<file path="src/rtl/level_meter_peak_hold.sv">
// Per-channel log bar meter with fall-off and peak hold; one-cycle registered result.
// Backpressure: i_ready = !o_valid || o_ready; a stalled output holds every field stable.
module level_meter_peak_hold #(
    parameter int width          = 16,
    parameter int level_bits     = 5,
    parameter int hold_sections  = 8,
    parameter int decay_sections = 2
) (
    input  logic                  clk,
    input  logic                  reset,
    input  logic                  i_valid,
    output logic                  i_ready,
    input  logic [width-1:0]      i_value,
    input  logic                  i_is_left,
    output logic                  o_valid,
    input  logic                  o_ready,
    output logic                  o_is_left,
    output logic [level_bits-1:0] o_bar,
    output logic [level_bits-1:0] o_peak
);

    localparam int HCW = ($clog2(hold_sections + 1) > 0) ? $clog2(hold_sections + 1) : 1;
    localparam int DCW = (decay_sections > 1) ? $clog2(decay_sections) : 1;
    localparam logic [HCW-1:0] HOLD_MAX  = HCW'(hold_sections);
    localparam logic [DCW-1:0] DEC_LAST  = DCW'(decay_sections - 1);

    // Index 1 = left channel, index 0 = right channel.
    logic [level_bits-1:0] bar_q  [2];
    logic [level_bits-1:0] peak_q [2];
    logic [HCW-1:0]        hold_q [2];
    logic [DCW-1:0]        dec_q  [2];

    logic                  o_valid_q, o_valid_d;
    logic                  o_is_left_q;
    logic [level_bits-1:0] o_bar_q, o_peak_q;

    logic                  accept;
    logic [level_bits-1:0] new_lvl;
    logic [level_bits-1:0] cur_bar, cur_peak, peak_m1;
    logic [HCW-1:0]        cur_hold;
    logic [DCW-1:0]        cur_dec;
    logic [level_bits-1:0] bar_d, peak_d;
    logic [HCW-1:0]        hold_d;
    logic [DCW-1:0]        dec_d;

    assign i_ready = !o_valid_q || o_ready;
    assign accept  = i_valid && i_ready;

    // Level is the position of the highest set bit plus one; zero input maps to level 0.
    always_comb begin
        new_lvl = '0;
        for (int i = 0; i < width; i++) begin
            if (i_value[i]) begin
                new_lvl = level_bits'(i + 1);
            end
        end
    end

    always_comb begin
        cur_bar  = bar_q[i_is_left];
        cur_peak = peak_q[i_is_left];
        cur_hold = hold_q[i_is_left];
        cur_dec  = dec_q[i_is_left];
        peak_m1  = cur_peak - 1'b1;
        bar_d    = cur_bar;
        dec_d    = cur_dec;
        peak_d   = cur_peak;
        hold_d   = cur_hold;

        if (new_lvl >= cur_bar) begin
            bar_d = new_lvl;
            dec_d = '0;
        end else if (cur_dec == DEC_LAST) begin
            bar_d = cur_bar - 1'b1;
            dec_d = '0;
        end else begin
            dec_d = cur_dec + 1'b1;
        end

        // A falling peak is clamped to the updated bar so the marker never sits below it.
        if (new_lvl >= cur_peak) begin
            peak_d = new_lvl;
            hold_d = '0;
        end else if (cur_hold < HOLD_MAX) begin
            hold_d = cur_hold + 1'b1;
        end else begin
            peak_d = (peak_m1 > bar_d) ? peak_m1 : bar_d;
            hold_d = HOLD_MAX;
        end
    end

    always_comb begin
        o_valid_d = o_valid_q;
        if (accept) begin
            o_valid_d = 1'b1;
        end else if (o_ready) begin
            o_valid_d = 1'b0;
        end
    end

    always_ff @(posedge clk or negedge reset) begin
        if (!reset) begin
            bar_q[0]    <= '0;
            bar_q[1]    <= '0;
            peak_q[0]   <= '0;
            peak_q[1]   <= '0;
            hold_q[0]   <= '0;
            hold_q[1]   <= '0;
            dec_q[0]    <= '0;
            dec_q[1]    <= '0;
            o_valid_q   <= 1'b0;
            o_is_left_q <= 1'b0;
            o_bar_q     <= '0;
            o_peak_q    <= '0;
        end else begin
            o_valid_q <= o_valid_d;
            if (accept) begin
                bar_q[i_is_left]  <= bar_d;
                peak_q[i_is_left] <= peak_d;
                hold_q[i_is_left] <= hold_d;
                dec_q[i_is_left]  <= dec_d;
                o_is_left_q       <= i_is_left;
                o_bar_q           <= bar_d;
                o_peak_q          <= peak_d;
            end
        end
    end

    assign o_valid   = o_valid_q;
    assign o_is_left = o_is_left_q;
    assign o_bar     = o_bar_q;
    assign o_peak    = o_peak_q;

endmodule

</file>
<file path="config.mk">
export PLATFORM = ihp-sg13g2
export DESIGN_NAME = level_meter_peak_hold
export DESIGN_NICKNAME = d
export VERILOG_FILES = /design/src/rtl/level_meter_peak_hold.sv
export SDC_FILE = /design/constraint.sdc
export NUM_CORES = 1
export LEC_CHECK = 0
export BUFFER_PORTS_ARGS = -buffer_cell sg13g2_buf_2
export CORE_UTILIZATION = 65
export DETAILED_ROUTE_END_ITERATION = 7
export PLACE_DENSITY_LB_ADDON = 0.25
export RECOVER_POWER = 100
export SYNTH_ARGS = -nofsm -noshare
export SYNTH_HDL_FRONTEND = slang
export SYNTH_SLANG_ARGS = --single-unit
export TNS_END_PERCENT = 100
</file>
<file path="constraint.sdc">
create_clock -name clk -period 4.26 [get_ports clk]
set_clock_uncertainty 0.1 [all_clocks]
set_input_delay 0.213 -clock clk [delete_from_list [all_inputs] [get_ports clk]]
set_output_delay 0.213 -clock clk [all_outputs]
set_load 0.005 [all_outputs]
</file>
<file path="ihp-sg13g2_excerpts/config.mk">
# Excerpt of ihp-sg13g2/config.mk
# A value set with ?= is a default, which the design's own settings replace.
export DONT_USE_CELLS += \
sg13g2_lgcp_1 \
sg13g2_sighold \
sg13g2_slgcp_1 \
sg13g2_dfrbp_2
export IO_PLACER_V ?= Metal2
export IO_PLACER_H ?= Metal3
export MIN_ROUTING_LAYER    ?= Metal2
export MAX_ROUTING_LAYER    ?= Metal5
</file>
<file path="ihp-sg13g2_excerpts/tech.lef">
# Excerpt of ihp-sg13g2/lef/sg13g2_tech.lef
LAYER Metal1
  TYPE ROUTING ;
  DIRECTION HORIZONTAL ;
  PITCH 0.42 ;
  WIDTH 0.16 ;
END Metal1
LAYER Metal2
  TYPE ROUTING ;
  DIRECTION VERTICAL ;
  PITCH 0.48 ;
  WIDTH 0.20 ;
END Metal2
LAYER Metal3
  TYPE ROUTING ;
  DIRECTION HORIZONTAL ;
  PITCH 0.42 ;
  WIDTH 0.20 ;
END Metal3
LAYER Metal4
  TYPE ROUTING ;
  DIRECTION VERTICAL ;
  PITCH 0.48 ;
  WIDTH 0.20 ;
END Metal4
LAYER Metal5
  TYPE ROUTING ;
  DIRECTION HORIZONTAL ;
  PITCH 0.42 ;
  WIDTH 0.20 ;
END Metal5
# Excerpt of ihp-sg13g2/lef/sg13g2_stdcell.lef
SITE CoreSite
  CLASS CORE ;
  SIZE 0.48 BY 3.78 ;
END CoreSite
</file>
<file path="ihp-sg13g2_excerpts/setRC.tcl">
# Excerpt of ihp-sg13g2/setRC.tcl
# Resistance in kohm and capacitance in pF, per um of wire. Final timing uses extracted values instead.
set_layer_rc -layer Metal2 -resistance 2.53519E-03 -capacitance 1.69121E-04
set_layer_rc -layer Metal3 -resistance 1.54329E-03 -capacitance 1.82832E-04
set_layer_rc -layer Metal4 -resistance 6.31424E-04 -capacitance 1.66454E-04
set_layer_rc -layer Metal5 -resistance 6.84051E-04 -capacitance 8.57431E-05
set_wire_rc -signal -resistance 2.07259E-03 -capacitance 1.73072E-04
set_wire_rc -clock -resistance 2.48603E-03 -capacitance 1.44812E-04
</file>
<file path="ihp-sg13g2_excerpts/cells.lib">
/* An excerpt, not the whole library; the values are those that the flow read. Cells: for some kinds
   of gate, the type with the most instances after synthesis (run 1). It also covers part of the
   worst setup path after synthesis (run 1). Delay tables are given for some arcs of that path.
   Where several tables fit an arc's edges, the slowest sets its delay; tables that set no delay on
   this path are left out. The other tables are samples, cut to their first index points. Everything
   else is left out. */
/* ihp-sg13g2/lib/sg13g2_stdcell_typ_1p20V_25C.lib */
library (sg13g2_stdcell_typ_1p20V_25C) {
  delay_model : table_lookup;
  capacitive_load_unit (1,pf);
  leakage_power_unit : "1pW";
  time_unit : "1ns";
  voltage_unit : "1V";
  nom_temperature : 25;
  nom_voltage : 1.2;
  operating_conditions (sg13g2_stdcell_typ_1p20V_25C) {
    process : 1;
    temperature : 25;
    voltage : 1.2;
  }
  lu_table_template (TIMING_DELAY_7x7ds1) {
    variable_1 : input_net_transition;
    variable_2 : total_output_net_capacitance;
  }
  power_lut_template (passive_POWER_7x1ds1) {
    variable_1 : input_transition_time;
  }
  cell (sg13g2_a21o_1) {
    area : 12.7008;
    pin (X) {
      direction : "output";
      function : "((A1*A2)+B1)";
      max_capacitance : 0.3;
      timing () {
        related_pin : "B1";
        timing_sense : positive_unate;
        timing_type : combinational;
        when : "(A1 * !A2)";
        cell_fall (TIMING_DELAY_7x7ds1) {
          index_1 ("0.0186, 0.0966, 0.174, 0.3294, 0.6408, 1.263, 2.5074");
          index_2 ("0.001, 0.0234, 0.039, 0.0648, 0.108, 0.18, 0.3");
          values ( \
            "0.0901402, 0.154753, 0.190701, 0.248833, 0.345181, 0.505336, 0.771759", \
            "0.12255, 0.187535, 0.223801, 0.282021, 0.378277, 0.538487, 0.805015", \
            "0.146158, 0.212662, 0.249121, 0.307515, 0.404032, 0.564307, 0.83072", \
            "0.180788, 0.24963, 0.286374, 0.344934, 0.441959, 0.602351, 0.869126", \
            "0.228856, 0.303456, 0.340949, 0.39918, 0.496167, 0.656833, 0.923722", \
            "0.291131, 0.376099, 0.414691, 0.472539, 0.569275, 0.729958, 0.997325", \
            "0.370661, 0.475097, 0.517637, 0.578478, 0.676273, 0.835808, 1.10286" \
          );
        }
      }
    }
    pin (A1) {
      direction : "input";
      capacitance : 0.00271758;
    }
    pin (A2) {
      direction : "input";
      capacitance : 0.00280734;
    }
    pin (B1) {
      direction : "input";
      capacitance : 0.00263163;
    }
  }
  cell (sg13g2_a21oi_1) {
    area : 9.072;
    cell_leakage_power : 114.477;
    pin (Y) {
      direction : "output";
      function : "!((A1*A2)+B1)";
      max_capacitance : 0.3;
    }
    pin (A1) {
      direction : "input";
      capacitance : 0.00301392;
    }
    pin (A2) {
      direction : "input";
      capacitance : 0.00304949;
    }
    pin (B1) {
      direction : "input";
      capacitance : 0.00287829;
    }
  }
  cell (sg13g2_buf_8) {
    area : 23.5872;
    pin (X) {
      direction : "output";
      function : "A";
      max_capacitance : 2.4;
      timing () {
        related_pin : "A";
        timing_sense : positive_unate;
        timing_type : combinational;
        cell_rise (TIMING_DELAY_7x7ds1) {
          index_1 ("0.0186, 0.0966, 0.174, 0.3294, 0.6408, 1.263, 2.5074");
          index_2 ("0.001, 0.1872, 0.312, 0.5184, 0.864, 1.44, 2.4");
          values ( \
            "0.0558704, 0.128711, 0.172578, 0.244419, 0.365035, 0.565099, 0.898737", \
            "0.0936785, 0.167695, 0.211413, 0.283443, 0.403843, 0.604508, 0.938082", \
            "0.118276, 0.194256, 0.23788, 0.309986, 0.430223, 0.630608, 0.964049", \
            "0.153844, 0.234287, 0.277558, 0.348997, 0.468887, 0.668695, 1.00243", \
            "0.202884, 0.292883, 0.335451, 0.406911, 0.526009, 0.725633, 1.05896", \
            "0.269509, 0.377137, 0.419155, 0.489546, 0.608051, 0.806617, 1.13888", \
            "0.359444, 0.487487, 0.536873, 0.606497, 0.725066, 0.923544, 1.25452" \
          );
        }
      }
    }
    pin (A) {
      direction : "input";
      capacitance : 0.00856578;
    }
  }
  cell (sg13g2_dfrbpq_1) {
    area : 48.9888;
    cell_leakage_power : 510.516;
    pin (Q) {
      direction : "output";
      function : "IQ";
      max_capacitance : 0.3;
    }
    pin (CLK) {
      direction : "input";
      capacitance : 0.00276968;
      internal_power () {
        rise_power (passive_POWER_7x1ds1) {
          index_1 ("0.0186, 0.0966");
          values ( \
            "0.0110468, 0.0106605" \
          );
        }
      }
    }
    pin (D) {
      direction : "input";
      capacitance : 0.00141962;
    }
    pin (RESET_B) {
      direction : "input";
      capacitance : 0.00508666;
    }
    ff (IQ,IQN) {
      clear : "RESET_B'";
      clocked_on : "CLK";
      next_state : "D";
    }
  }
  cell (sg13g2_mux2_1) {
    area : 18.144;
    pin (X) {
      direction : "output";
      function : "(!S*A0)+(S*A1)";
      max_capacitance : 0.3;
      timing () {
        related_pin : "S";
        timing_sense : negative_unate;
        timing_type : combinational;
        when : "(A0 * !A1)";
        cell_fall (TIMING_DELAY_7x7ds1) {
          index_1 ("0.0186, 0.0966, 0.174, 0.3294, 0.6408, 1.263, 2.5074");
          index_2 ("0.001, 0.0234, 0.039, 0.0648, 0.108, 0.18, 0.3");
          values ( \
            "0.138607, 0.204684, 0.240811, 0.299048, 0.395457, 0.555442, 0.821987", \
            "0.171992, 0.237997, 0.274246, 0.332492, 0.428918, 0.58914, 0.855724", \
            "0.193266, 0.259153, 0.295551, 0.353757, 0.450214, 0.610351, 0.876965", \
            "0.223782, 0.289763, 0.326061, 0.384371, 0.480781, 0.640974, 0.90745", \
            "0.268417, 0.334422, 0.370815, 0.429111, 0.525507, 0.685743, 0.952196", \
            "0.330238, 0.396961, 0.433315, 0.491585, 0.588106, 0.748273, 1.01484", \
            "0.412935, 0.481315, 0.517845, 0.576458, 0.672935, 0.833431, 1.0999" \
          );
        }
      }
    }
    pin (A0) {
      direction : "input";
      capacitance : 0.00278055;
    }
    pin (A1) {
      direction : "input";
      capacitance : 0.00288461;
    }
    pin (S) {
      direction : "input";
      capacitance : 0.00505031;
    }
  }
  cell (sg13g2_nand2_1) {
    area : 7.2576;
    cell_leakage_power : 81.2456;
    pin (Y) {
      direction : "output";
      function : "!(A*B)";
      max_capacitance : 0.3;
    }
    pin (A) {
      direction : "input";
      capacitance : 0.00288593;
    }
    pin (B) {
      direction : "input";
      capacitance : 0.00297812;
    }
  }
  cell (sg13g2_o21ai_1) {
    area : 9.072;
    cell_leakage_power : 126.64;
    pin (Y) {
      direction : "output";
      function : "!((A1+A2)*B1)";
      max_capacitance : 0.3;
    }
    pin (A1) {
      direction : "input";
      capacitance : 0.00337155;
    }
    pin (A2) {
      direction : "input";
      capacitance : 0.0033406;
    }
    pin (B1) {
      direction : "input";
      capacitance : 0.00320963;
    }
  }
}
</file>
* Word-level counts from Yosys, hierarchy flattened
Index checks and enable logic that the tools add are counted.
Widths: inputs -> output; s select.
** Storage, ports and cells
- Output and inout bits :: 13
- Register bits after elaboration :: 42
- Logic and storage cells :: 77
** Cells by class
- Bitwise operators :: 1
- Mux-type cells :: 49
- Reduce and logical (&&, ||, !) cells :: 5
- Magnitude comparators :: 6
- Add/sub/neg operators :: 4
** Operators by type and width (number)
- $mux 5 :: 25
- $mux 4 :: 6
- $bwmux 10 :: 2
- $ge 5x5->1 :: 2
- $sub 5x1->5 const B :: 2
- $mux 1 :: 9
- $bwmux 8 :: 1
- $demux 5 s1 :: 1
- $gt 5x5->1 :: 1
- $add 4x1->4 const B :: 1
- $demux 4 s1 :: 1
- $lt 4x4->1 const B :: 1
- $mux 2 :: 2
- $bwmux 2 :: 1
- $ge 2x2->1 const B :: 1
- $logic_and 1x1->1 :: 2
- $lt 2x1->1 const B :: 1
- $not 1->2 :: 1
- $reduce_bool 2->1 :: 1
- $add 1x1->1 const B :: 1
- $demux 1 s1 :: 1
- $logic_not 1->1 :: 1
- $logic_or 1x1->1 :: 1

* Longest topological paths before layout
Gate-level depths: netlist (run 1).
- Word-level depth :: 23
- Gate-level depth with buffers :: 16

* Worst setup path after synthesis (run 1)
OpenSTA, ideal clock, no wires.
- Path kind :: in2reg
- From :: input i_is_left
- To :: register peak_q[0] in the netlist's numbering
- Data arrival time :: 1739 ps
- Setup slack :: 2294 ps
- Stages :: 16
- Required time :: 4033 ps
- Cell sequence :: buf_4 buf_2 buf_4 mux2_1 nand2b_1 a22oi_1 o21ai_1 a21o_1 nor2_1 o21ai_1 o21ai_1 buf_8 buf_2 nand3_1 o21ai_1 a21oi_1
** On the way
- Cells in the longest elaborated chain, start to end :: 12
- Elaborated cells on any way between the ends :: 30
- Those cells by class :: 2 x add/sub; 6 x order compare; 20 x mux; 1 x bitwise; 1 x reduce/logical
** Ends and longest elaborated chain
- from (decl) :: RTL line 14 : input logic i_is_left,
- $not 1->2 (not written as such) *
- $mux 5 (not written as such) (3 in a row) :: RTL line 60 : cur_bar = bar_q[i_is_left];
- $sub 5x1->5 :: RTL line 74 : bar_d = cur_bar - 1'b1;
- $mux 5 :: RTL line 73 : end else if (cur_dec == DEC_LAST) begin
- $mux 5 :: RTL line 70 : if (new_lvl >= cur_bar) begin
- $gt 5x5->1 :: RTL line 87 : peak_d = (peak_m1 > bar_d) ? peak_m1 : bar_d;
- $mux 5 :: RTL line 87
- $mux 5 :: RTL line 84 : end else if (cur_hold < HOLD_MAX) begin
- $mux 5 :: RTL line 81 : if (new_lvl >= cur_peak) begin
- $bwmux 10 * :: RTL line 119 : peak_q[i_is_left] <= peak_d;
- to (signal, indexed assignment) :: RTL line 119
- to (decl) :: RTL line 29 : logic [level_bits-1:0] peak_q [2];
Mark *: on every way between the ends. The rest lies on a longest branch, timed or not. The select of a mux whose other input is x is not followed.
A chain may end at the register's enable or synchronous reset.

* Worst setup path in the final report (run 1)
- From :: input i_is_left
- To :: register hold_q[2] in the netlist's numbering
** On the way
- Cells in the longest elaborated chain, start to end :: 8
- Elaborated cells on any way between the ends :: 18
- Those cells by class :: 1 x add/sub; 4 x order compare; 11 x mux; 1 x bitwise; 1 x reduce/logical
** Ends and longest elaborated chain
- $not 1->2 (not written as such) * :: RTL line 61, 62, 120
- $mux 4 (not written as such) (3 in a row) :: RTL line 62 : cur_hold = hold_q[i_is_left];
- $add 4x1->4 / $lt 4x4->1 (equally long branches) :: RTL line 85, 84
- $mux 4 :: RTL line 84
- $mux 4 :: RTL line 81
- $bwmux 8 * :: RTL line 120 : hold_q[i_is_left] <= hold_d;
- to (signal, indexed assignment) :: RTL line 120
- to (decl) :: RTL line 30 : logic [HCW-1:0] hold_q [2];
Marked as above.

* Cells and area after synthesis (run 1), for the excerpt's cell types
** Cells by type
- o21ai_1 :: number 58, area of all instances 526.2 µm²
- dfrbpq_1 :: number 42, area of all instances 2057.5 µm²
- nand2_1 :: number 41, area of all instances 297.6 µm²
- a21oi_1 :: number 33, area of all instances 299.4 µm²
- mux2_1 :: number 21, area of all instances 381.0 µm²
- a21o_1 :: number 11, area of all instances 139.7 µm²
- buf_8 :: number 4, area of all instances 94.3 µm²
- types not in the excerpt (27) :: number 191, area of all instances 1886.6 µm²
- all cells :: number 401, area of all instances 5682.3 µm²

* Worst setup path after synthesis (run 1), arc by arc
OpenSTA, ideal clock, no wires.
** Start of the path
- Path kind :: in2reg
- Input arrival :: 0.2130 ns
** Arc by arc
- buf_4 :: arc A->X, transitions rise->rise, input transition 0.0000 ns, output load 0.0316 pF, arc delay 0.0858 ns
- buf_2 :: arc A->X, transitions rise->rise, input transition 0.0476 ns, output load 0.0335 pF, arc delay 0.1200 ns
- buf_4 :: arc A->X, transitions rise->rise, input transition 0.0787 ns, output load 0.0324 pF, arc delay 0.1289 ns
- mux2_1 :: arc S->X, transitions rise->fall, input transition 0.0508 ns, output load 0.0109 pF, arc delay 0.1816 ns
- nand2b_1 :: arc A_N->Y, transitions fall->fall, input transition 0.0580 ns, output load 0.0029 pF, arc delay 0.0871 ns
- a22oi_1 :: arc B1->Y, transitions fall->rise, input transition 0.0386 ns, output load 0.0033 pF, arc delay 0.0786 ns
- o21ai_1 :: arc B1->Y, transitions rise->fall, input transition 0.0707 ns, output load 0.0026 pF, arc delay 0.0519 ns
- a21o_1 :: arc B1->X, transitions fall->fall, input transition 0.0427 ns, output load 0.0117 pF, arc delay 0.1310 ns
- nor2_1 :: arc B->Y, transitions fall->rise, input transition 0.0530 ns, output load 0.0035 pF, arc delay 0.0611 ns
- o21ai_1 :: arc A2->Y, transitions rise->fall, input transition 0.0543 ns, output load 0.0062 pF, arc delay 0.0729 ns
- o21ai_1 :: arc A2->Y, transitions fall->rise, input transition 0.0578 ns, output load 0.0087 pF, arc delay 0.1287 ns
- buf_8 :: arc A->X, transitions rise->rise, input transition 0.1252 ns, output load 0.0298 pF, arc delay 0.1143 ns
- buf_2 :: arc A->X, transitions rise->rise, input transition 0.0330 ns, output load 0.0304 pF, arc delay 0.1082 ns
- nand3_1 :: arc B->Y, transitions rise->fall, input transition 0.0725 ns, output load 0.0031 pF, arc delay 0.0846 ns
- o21ai_1 :: arc B1->Y, transitions fall->rise, input transition 0.0736 ns, output load 0.0030 pF, arc delay 0.0510 ns
- a21oi_1 :: arc B1->Y, transitions rise->fall, input transition 0.0791 ns, output load 0.0014 pF, arc delay 0.0405 ns
** At the end point
- Data arrival time :: 1.7392 ns
- Required time :: 4.0334 ns
- Setup slack :: 2.2942 ns

==> results.txt, run 1 <==
Clk pin slew, worst setup/hold paths - 0.05 ns
Max-fanout violation count - 0
Syn_nets - 422
Largest net degree at the start of global routing - 9
Die Ht - 129 microns
Setup_tns - 0 ns
Critical path endpoint category - flop
Initial core utilization - 67.3%
Sink Count - 42
Synth warn - 1
Run status - completed
Clock Root Buffer - buf_4
Cell Area, Placed - 5880 sq um
Fmax - 395 MHz
Total Wirelength - 11100 microns
Top cells by count, synth - o21ai_1 (58), dfrbpq_1 (42), nand2_1 (41), a21oi_1 (33), nor2_1 (29)
LEAKAGE - 176 nW
Worst setup path class - in2reg
#FFs+latches synth - 42
Worst Tran Pin Value - 0.414 ns
Placed cells - 435
Mapped Cells - 401
Count of final setup violators - 0
Post-DR wirelength/cell - 24.6 microns
H-tree depth - 3
Hold Vio Cnt, Final - 0
P&R area growth vs syn - 5.75%
Rows - 24
Initial antenna violation count - 0
Final net count - 467
Synth area leaders - dfrbpq_1 (36%), o21ai_1 (9.3%), mux2_1 (6.7%), a21oi_1 (5.3%), nand2_1 (5.2%)
Gr ovfl total - 0
Period Utilization, post-route - 59.4%
Num CTS Buffers - 9
Crit Path Max Fanout - 8
Mean Syn Cell Area - 14.2 sq um
Final Instance Count excl. Fillers - 450
# diodes - 0
Post-DRT Antenna Nets - 0
First-pass GRT wire length - 18300 microns
Drt drc - 0
Post-synthesis sequential area ratio - 36.2%
WP data arrival - 2.54 ns
GR Util All Layers - 9.72%
Clock latency on the worst-skew pair - 0.22 ns
Most instantiated library cell after synthesis - o21ai_1
Share of cells above drive strength 1 - 8.00%
Slew margin rel. - 83.5%
Detailed Routing Iterations Pass 1 - 4
# Post-CTS Setup Buffers - 0
Yosys top cell by area - dfrbpq_1
RSZ-0062 raised after global routing - false
HP Class - in2reg
I/O pin total - 34
Total power - 0.00181 W
Synthesized cell area - 5680 sq um
Chip Width - 129 microns
Vias per inst - 6.83
Ys flop type - dfrbpq_1
CTS tree - done
IO Port Bufs - 33
Hold-fix buffers, CTS - 0
Iteration-0 DRC Markers - 281
GP Congestion - 0.523
Crit path time final - 2.53 ns
Pins Over Slew Limit - 0
HPWL after DPL - 8890 microns
CTS Buffer Depth - 2
Share of Yosys cell area claimed by the top area cell type - 36.2%
Via count - 3074
Post-CTS Resized - 0
Critical Path Start Type - primary input
Die area - 16500 sq um
Worst vdd ir - 2330 uV
Tap cells - 0
Yosys cell types - 34
Design area - 6010 sq um
Pwr dens - 302 nW/um^2
Max-cap violations - 0
Core Area - 8450 sq um
Vias in the first global route - 3030
CP required - 4.26 ns
==> cell usage in the layout, fill, tap and decap left out, types with 2 or more instances in the layout <==
| cell type | count |
|---|---|
| buf_1 | 40 |
| xnor2_1 | 3 |
| nor4_2 | 2 |
| a21o_1 | 11 |
| a21oi_1 | 33 |
| or2_1 | 9 |
| nand4_1 | 5 |
| or3_1 | 5 |
| a21oi_2 | 2 |
| a221oi_1 | 8 |
| nor2_1 | 29 |
| a22oi_1 | 10 |
| nand3_1 | 10 |
| o21ai_1 | 58 |
| nor2b_1 | 10 |
| buf_2 | 18 |
| xor2_1 | 7 |
| inv_1 | 17 |
| nor3_1 | 19 |
| and2_1 | 10 |
| buf_4 | 9 |
| nand2b_1 | 16 |
| nor4_1 | 4 |
| nand2_2 | 2 |
| dfrbpq_1 | 42 |
| nand2_1 | 42 |
| mux2_1 | 22 |
| or4_1 | 3 |
==> area by class of cell <==
cell class                      count  area, sq um
Multi-Input combinational cell    324         3270
Clock inverter                      6         32.7
Inverter                           11         59.9
Clock buffer                        9          131
Sequential cell                    42         2060
Fill cell                         438         2440
Timing Repair Buffer               58          454
==> through the flow <==
step	util, %	hold WS [ns]	worst slack (ns)
global route	71.1	0.0303	1.53
finish	71.1	0.0589	1.73
global placement	69.6	0.172	1.71
detailed placement	69.6	0.178	1.61
floorplan	-	0.160	2.29
CTS	71.5	0.0452	1.86
==> per-layer routing <==
layer   up-vias  part of all wire (%)  track usage [%]  wire length (microns)
Metal1     1544                     -                -                      -
Metal5        -                  0.31                0                     34
Metal4        4                   6.4            0.346                    706
Metal2     1408                    51             25.1                   5650
Metal3      118                    42             14.7                   4690
==> worst max-delay path: stages <==
cell and delay (ns):
buf_1 0.14, buf_1 0.18, buf_1 0.18, buf_1 0.20, mux2_1 0.19, nand2b_1 0.08
a22oi_1 0.09, o21ai_1 0.07, a21o_1 0.15, nor2_1 0.07, o21ai_1 0.09, o21ai_1 0.35
buf_1 0.23, nor3_1 0.09, o21ai_1 0.12, o21ai_1 0.07
==> power breakdown <==
part | internal [W] | switching (W) | total (W)
sequential | 0.000765 | 0.0000951 | 0.000860
clock | 0.0000819 | 0.0000898 | 0.000172
combinational | 0.000322 | 0.000459 | 0.000781
total | 0.00117 | 0.000644 | 0.00181
==> cell families (layout without fill, tap and decap cells) <==
group,Yosys count,count (layout),synth area share (%)
flip-flops,42,42,36.2
XOR/XNOR,10,10,2.55
multiplexers,22,22,7.06
AND/OR/NAND/NOR,169,169,26.4
AO/OA/AOI/OAI,123,123,21.7
buffers and inverters,35,84,6.07
==> path summary, 6_finish.rpt <==
path | endpoint | slack (ns) | depth (start not counted) | start
max reg2reg | o_peak[3] | 2.07 | 12 | bar_q[2]
min in group asynchronous | peak_q[0] | 0.22 | 1 | reset
max in group asynchronous | peak_q[1] | 3.32 | 3 | reset
min | o_valid | 0.06 | 2 | i_valid
max | hold_q[2] | 1.73 | 16 | i_is_left
min reg2reg | o_bar[2] | 0.19 | 2 | o_bar[2]
==> state kept, by name, summed over array words and instances (netlist names) <==
name and flops:
o_is_left 1, dec_q 2, peak_q 10, hold_q 8
bar_q 10, o_valid 1, o_peak 5, o_bar 5
Power figures use the tool's default switching activity.
==> inputs of run 2 (changes only) <==
Settings changed: CORE_UTILIZATION 65 to 60.
Clock period 4.26 ns to 2.6 ns, I/O delays scaled along.
==> run 2 against run 1 <==
  * Global-route usage is 0.46 points lower
  * Critical endpoint is now o_peak[1]
  * Non-clock buffer count is 4 higher
  * Critical path type unchanged
  * Wire length is 2.4% higher
  * Cell area is 0.72% higher
==> results.txt, run 2 (synthesized netlist as in run 1, its figures left out) <==
Detailed Routing Iterations Pass 1 - 4
GP Congestion - 0.474
Pwr dens - 489 nW/um^2
Commonest non-fill, non-tap cell in the layout - o21ai_1
Min-Delay Startpoint - o_ready
# diodes - 0
Register area - 2060 sq um
Total power - 0.00296 W
FF-to-FF setup slack - 0.46 ns
RR Endpoint - peak_q[3]
Rows - 25
Clock Root Buffer - buf_4
Num CTS Buffers - 9
Chip Width - 132 microns
WP data arrival - 2.15 ns
Sink Count - 42
Slew margin rel. - 87.0%
Hold endpoint - o_valid
Share of cells above drive strength 1 - 7.49%
Tap cells - 0
GR Util All Layers - 9.27%
# fillers - 505
Crit Path Max Fanout - 7
I/O pin total - 34
CTS Buffer Depth - 2
Post-DRT Antenna Nets - 0
Fmax - 465 MHz
RSZ-0062 raised after global routing - false
LEAKAGE - 218 nW
Max-fanout violation count - 0
HP Class - in2reg
Setup ws final - 0.451 ns
Critical path endpoint category - flop
Logic pwr share - 42.8%
Multi-input logic area - 3270 sq um
Sw Share - 35.5%
Max-cap violations - 0
P&R area growth vs syn - 6.51%
Seq pwr share - 47.6%
Hold Vio Cnt, Final - 0
Worst vdd ir - 4450 uV
Via count - 3075
Post-CTS Resized - 0
Largest net degree at the start of global routing - 9
Commonest cells after routing, fill and taps aside - o21ai_1 (58), buf_1 (43), nand2_1 (42), dfrbpq_1 (42), a21oi_1 (33)
HPWL after DPL - 8990 microns
Pint - 0.00191 W
Core Area - 9160 sq um
Setup_tns - 0 ns
Vias in the first global route - 3039
IO Port Bufs - 33
Count of final setup violators - 0
Iteration-0 DRC Markers - 198
Vias per inst - 6.77
Largest registers - bar_q x10, peak_q x10, hold_q x8
Total Wirelength - 11300 microns
Initial antenna violation count - 0
Hold depth - 3
Period Utilization, post-route - 82.6%
Pins Over Slew Limit - 0
Clk pin slew, worst setup/hold paths - 0.05 ns
Die Ht - 132 microns
Final net count - 471
Worst Tran Pin Value - 0.325 ns
Clock Power Share - 9.6%
Cell depth of the worst flop-to-flop path - 11
Initial core utilization - 62.0%
Crit path time final - 2.15 ns
Worst setup path class - in2reg
Critical Path Start Type - primary input
Worst reg2reg path startpoint - bar_q[9]
First-pass GRT wire length - 18600 microns
CP required - 2.60 ns
Gr ovfl total - 0
CTS tree - done
Run status - completed
H-tree depth - 3
Post-DR wirelength/cell - 25.0 microns
Drt drc - 0
Die area - 17500 sq um
Clock latency on the worst-skew pair - 0.22 ns
Post-Place Setup Slack - 0.310 ns
Switching Power - 0.00105 W
run 2: stage by stage:
step,std cells,instance area (sq um),hold WS [ns],utilization [%]
after global placement,437,5890,0.172,64.3
after floorplan,401,5680,0.127,-
after CTS,454,6090,0.0236,66.5
after global routing,454,6050,0.0507,66.1
final,454,6050,0.0497,66.1
after detailed placement,437,5890,0.177,64.3
run 2: layout make-up:
| cell class | instances | area share (%) |
|---|---|---|
| Sequential cell | 42 | 34.0 |
| Inverter | 11 | 0.989 |
| Multi-Input combinational cell | 324 | 54.1 |
| Timing Repair Buffer | 62 | 8.24 |
| Clock buffer | 9 | 2.16 |
| Clock inverter | 6 | 0.540 |
run 2: critical path, cell delays in order:
cell	delay, ns
buf_1	0.15
buf_1	0.17
buf_1	0.17
mux2_1	0.25
inv_1	0.08
xnor2_1	0.19
a22oi_1	0.14
a221oi_1	0.18
a22oi_1	0.11
a21o_1	0.19
a221oi_1	0.16
a21o_1	0.14
o21ai_1	0.08
run 2: power groups by stage:
stage	registers [W]	logic (W)	clock network (W)
after global placement	0.00141	0.00124	0
after global routing	0.00144	0.00142	0.000312
after floorplan	0.00137	0.00101	0
after detailed placement	0.00142	0.00125	0
final	0.00141	0.00127	0.000283
after CTS	0.00141	0.00127	0.000288
run 2: timing repair:
action / 4_1_cts / 5_1_grt
setup buffers: 0 / 0
hold buffers: 2 / 0
endpoints found under the hold margin: 2 / 0
run 2: per-layer routing:
metal / vias to the layer above / track usage [%] / wire length, microns
Metal5: - / 0 / 0
Metal4: 0 / 0.457 / 473
Metal3: 93 / 14.2 / 4900
Metal2: 1430 / 23.7 / 5970
Metal1: 1552 / - / -
run 2: worst max path at each step:
stage / to / startpoint / depth (start not counted)
floorplan: peak_q[0] / i_is_left / 16
global placement: hold_q[2] / i_is_left / 15
detailed placement: peak_q[8] / i_value[10] / 12
CTS: o_peak[3] / bar_q[9] / 11
global route: peak_q[3] / bar_q[9] / 11
finish: o_peak[1] / i_is_left / 13
==> inputs of run 3 (changes only) <==
Clock period 2.6 ns to 2.2 ns, I/O delays scaled along.
==> run 3 against run 2 <==
  * Hold slack lost 0.025 ns
  * Sequential share of layout area shrank 0.76 points
  * Sequential power grew 18%
  * Largest cell class unchanged
  * Sequential cell count is the same
  * Count of clock-buffer cells in the layout is the same
  * Critical endpoint is now peak_q[1]
  * Clock power grew 19%
  * Cell area grew 2.3%
  * Non-clock buffer count grew 14
  * Setup slack lost 0.31 ns
==> results.txt, run 3 (synthesized netlist as in run 1, its figures left out) <==
Run status - completed
Setup ws final - 0.139 ns
Hold Vio Cnt, Final - 0
Tap cells - 0
Hold depth - 3
RSZ-0062 raised after global routing - false
HPWL after DPL - 9110 microns
Hold endpoint - o_valid
I/O pin total - 34
H-tree depth - 3
Clock latency on the worst-skew pair - 0.23 ns
Commonest non-fill, non-tap cell in the layout - o21ai_1
Iteration-0 DRC Markers - 270
Clk pin slew, worst setup/hold paths - 0.05 ns
Worst Tran Pin Value - 0.297 ns
LEAKAGE - 214 nW
Sink Count - 42
Via count - 3185
Max-cap violations - 0
Largest net degree at the start of global routing - 9
Min-Delay Startpoint - o_ready
Gr ovfl total - 0
Post-Place Setup Slack - 0.0265 ns
Die area - 17500 sq um
Cell Area, Placed - 6010 sq um
Count of final setup violators - 0
Period Utilization, post-route - 93.7%
Worst setup path class - reg2reg
Drt drc - 0
GR Util All Layers - 9.29%
Total Wirelength - 11400 microns
Die Ht - 132 microns
P&R area growth vs syn - 8.94%
Largest registers - bar_q x10, peak_q x10, hold_q x8
Worst reg2reg path startpoint - dec_q[0]
CP required - 2.21 ns
Cell depth of the worst flop-to-flop path - 11
Vias per inst - 6.81
Clock Root Buffer - buf_4
Post-DRT Antenna Nets - 0
Slew margin rel. - 88.1%
Final net count - 485
Critical Path Start Type - flop
IO Port Bufs - 33
HP Class - in2reg
Crit Path Max Fanout - 4
GP Congestion - 0.490
Critical path endpoint category - flop
RR Endpoint - peak_q[1]
CTS Buffer Depth - 2
FF-to-FF setup slack - 0.14 ns
Rows - 25
Initial antenna violation count - 0
Max-fanout violation count - 0
Pins Over Slew Limit - 0
Worst vdd ir - 7100 uV
# fillers - 479
Detailed Routing Iterations Pass 1 - 5
Initial core utilization - 62.0%
# diodes - 0
CTS tree - done
Post-DR wirelength/cell - 24.3 microns
Design area - 6190 sq um
Fmax - 485 MHz
Core Area - 9160 sq um
Crit path time final - 2.06 ns
First-pass GRT wire length - 18900 microns
Commonest cells after routing, fill and taps aside - o21ai_1 (58), buf_1 (50), nand2_1 (42), dfrbpq_1 (42), a21oi_1 (33)
WP data arrival - 2.07 ns
Chip Width - 132 microns
Vias in the first global route - 3148
Setup_tns - 0 ns
Num CTS Buffers - 9
Pwr dens - 573 nW/um^2
Share of cells above drive strength 1 - 9.40%
==> run 3: cell types whose count changed in the layout (fill, tap and decap cells not counted), sizes merged <==
cell and change:
buf +14
==> run 3: worst max-delay path, stage by stage, from the launching register on <==
cell and delay [ns]:
dfrbpq_1 0.23, nor2b_1 0.20, mux2_1 0.21, o21ai_1 0.14, a21oi_1 0.11, a221oi_1 0.15, a22oi_1 0.13, or2_2 0.16
a21o_2 0.16, a221oi_1 0.15, a21o_1 0.15, o21ai_1 0.08
==> run 3: worst max-delay path by stage <==
stage	from	end	slack (ns)	cells after the start
after detailed placement	i_is_left	o_peak[2]	0.03	13
final	dec_q[0]	peak_q[1]	0.14	11
after global placement	i_is_left	o_peak[2]	0.05	13
after global routing	peak_q[0]	o_peak[2]	0.004	12
after floorplan	i_is_left	peak_q[0]	0.34	16
after CTS	peak_q[0]	peak_q[1]	0.1	10
==> run 3: timing repair <==
action / in CTS / in global routing
endpoints found under the setup margin: 0 / 7
resized for setup: 0 / 2
endpoints found under the hold margin: 1 / 5
setup buffers: 0 / 1
hold buffers: 1 / 1
==> run 3: area by class of cell <==
cell class,count,area [sq um],share of cell area (%)
flip-flops and latches,42,2060,33.2
clock buffers,9,131,2.11
repair buffers,76,628,10.1
multi-input cells,324,3280,53.0
inverters,11,59.9,0.967
clock inverters,6,32.7,0.528
==> run 3: metal layers <==
| layer | part of all wire, % | routed length (microns) | track usage, % | vias to the layer above |
|---|---|---|---|---|
| Metal4 | 7.2 | 824 | 0.350 | 4 |
| Metal5 | 0.23 | 26 | 0 | - |
| Metal1 | - | - | - | 1586 |
| Metal2 | 50 | 5640 | 23.7 | 1438 |
| Metal3 | 43 | 4880 | 14.3 | 157 |
==> run 3: per-stage QoR <==
| stage | hold WS, ns | util, % | std cells | total power (W) |
|---|---|---|---|---|
| 4_1_cts | 0.00256 | 67.5 | 466 | 0.00355 |
| 5_1_grt | 0.0249 | 67.6 | 468 | 0.00379 |
| 3_5_place_dp | 0.177 | 65.6 | 450 | 0.00321 |
| 3_3_place_gp | 0.172 | 65.6 | 450 | 0.00317 |
| 6_report | 0.0245 | 67.6 | 468 | 0.00355 |
| 2_1_floorplan | 0.107 | - | 401 | 0.00281 |
==> run 3: report_power, final <==
part	switching [W]	internal (W)
combinational	0.000884	0.000670
sequential	0.000177	0.00148
clock	0.000178	0.000159
total	0.00124	0.00231
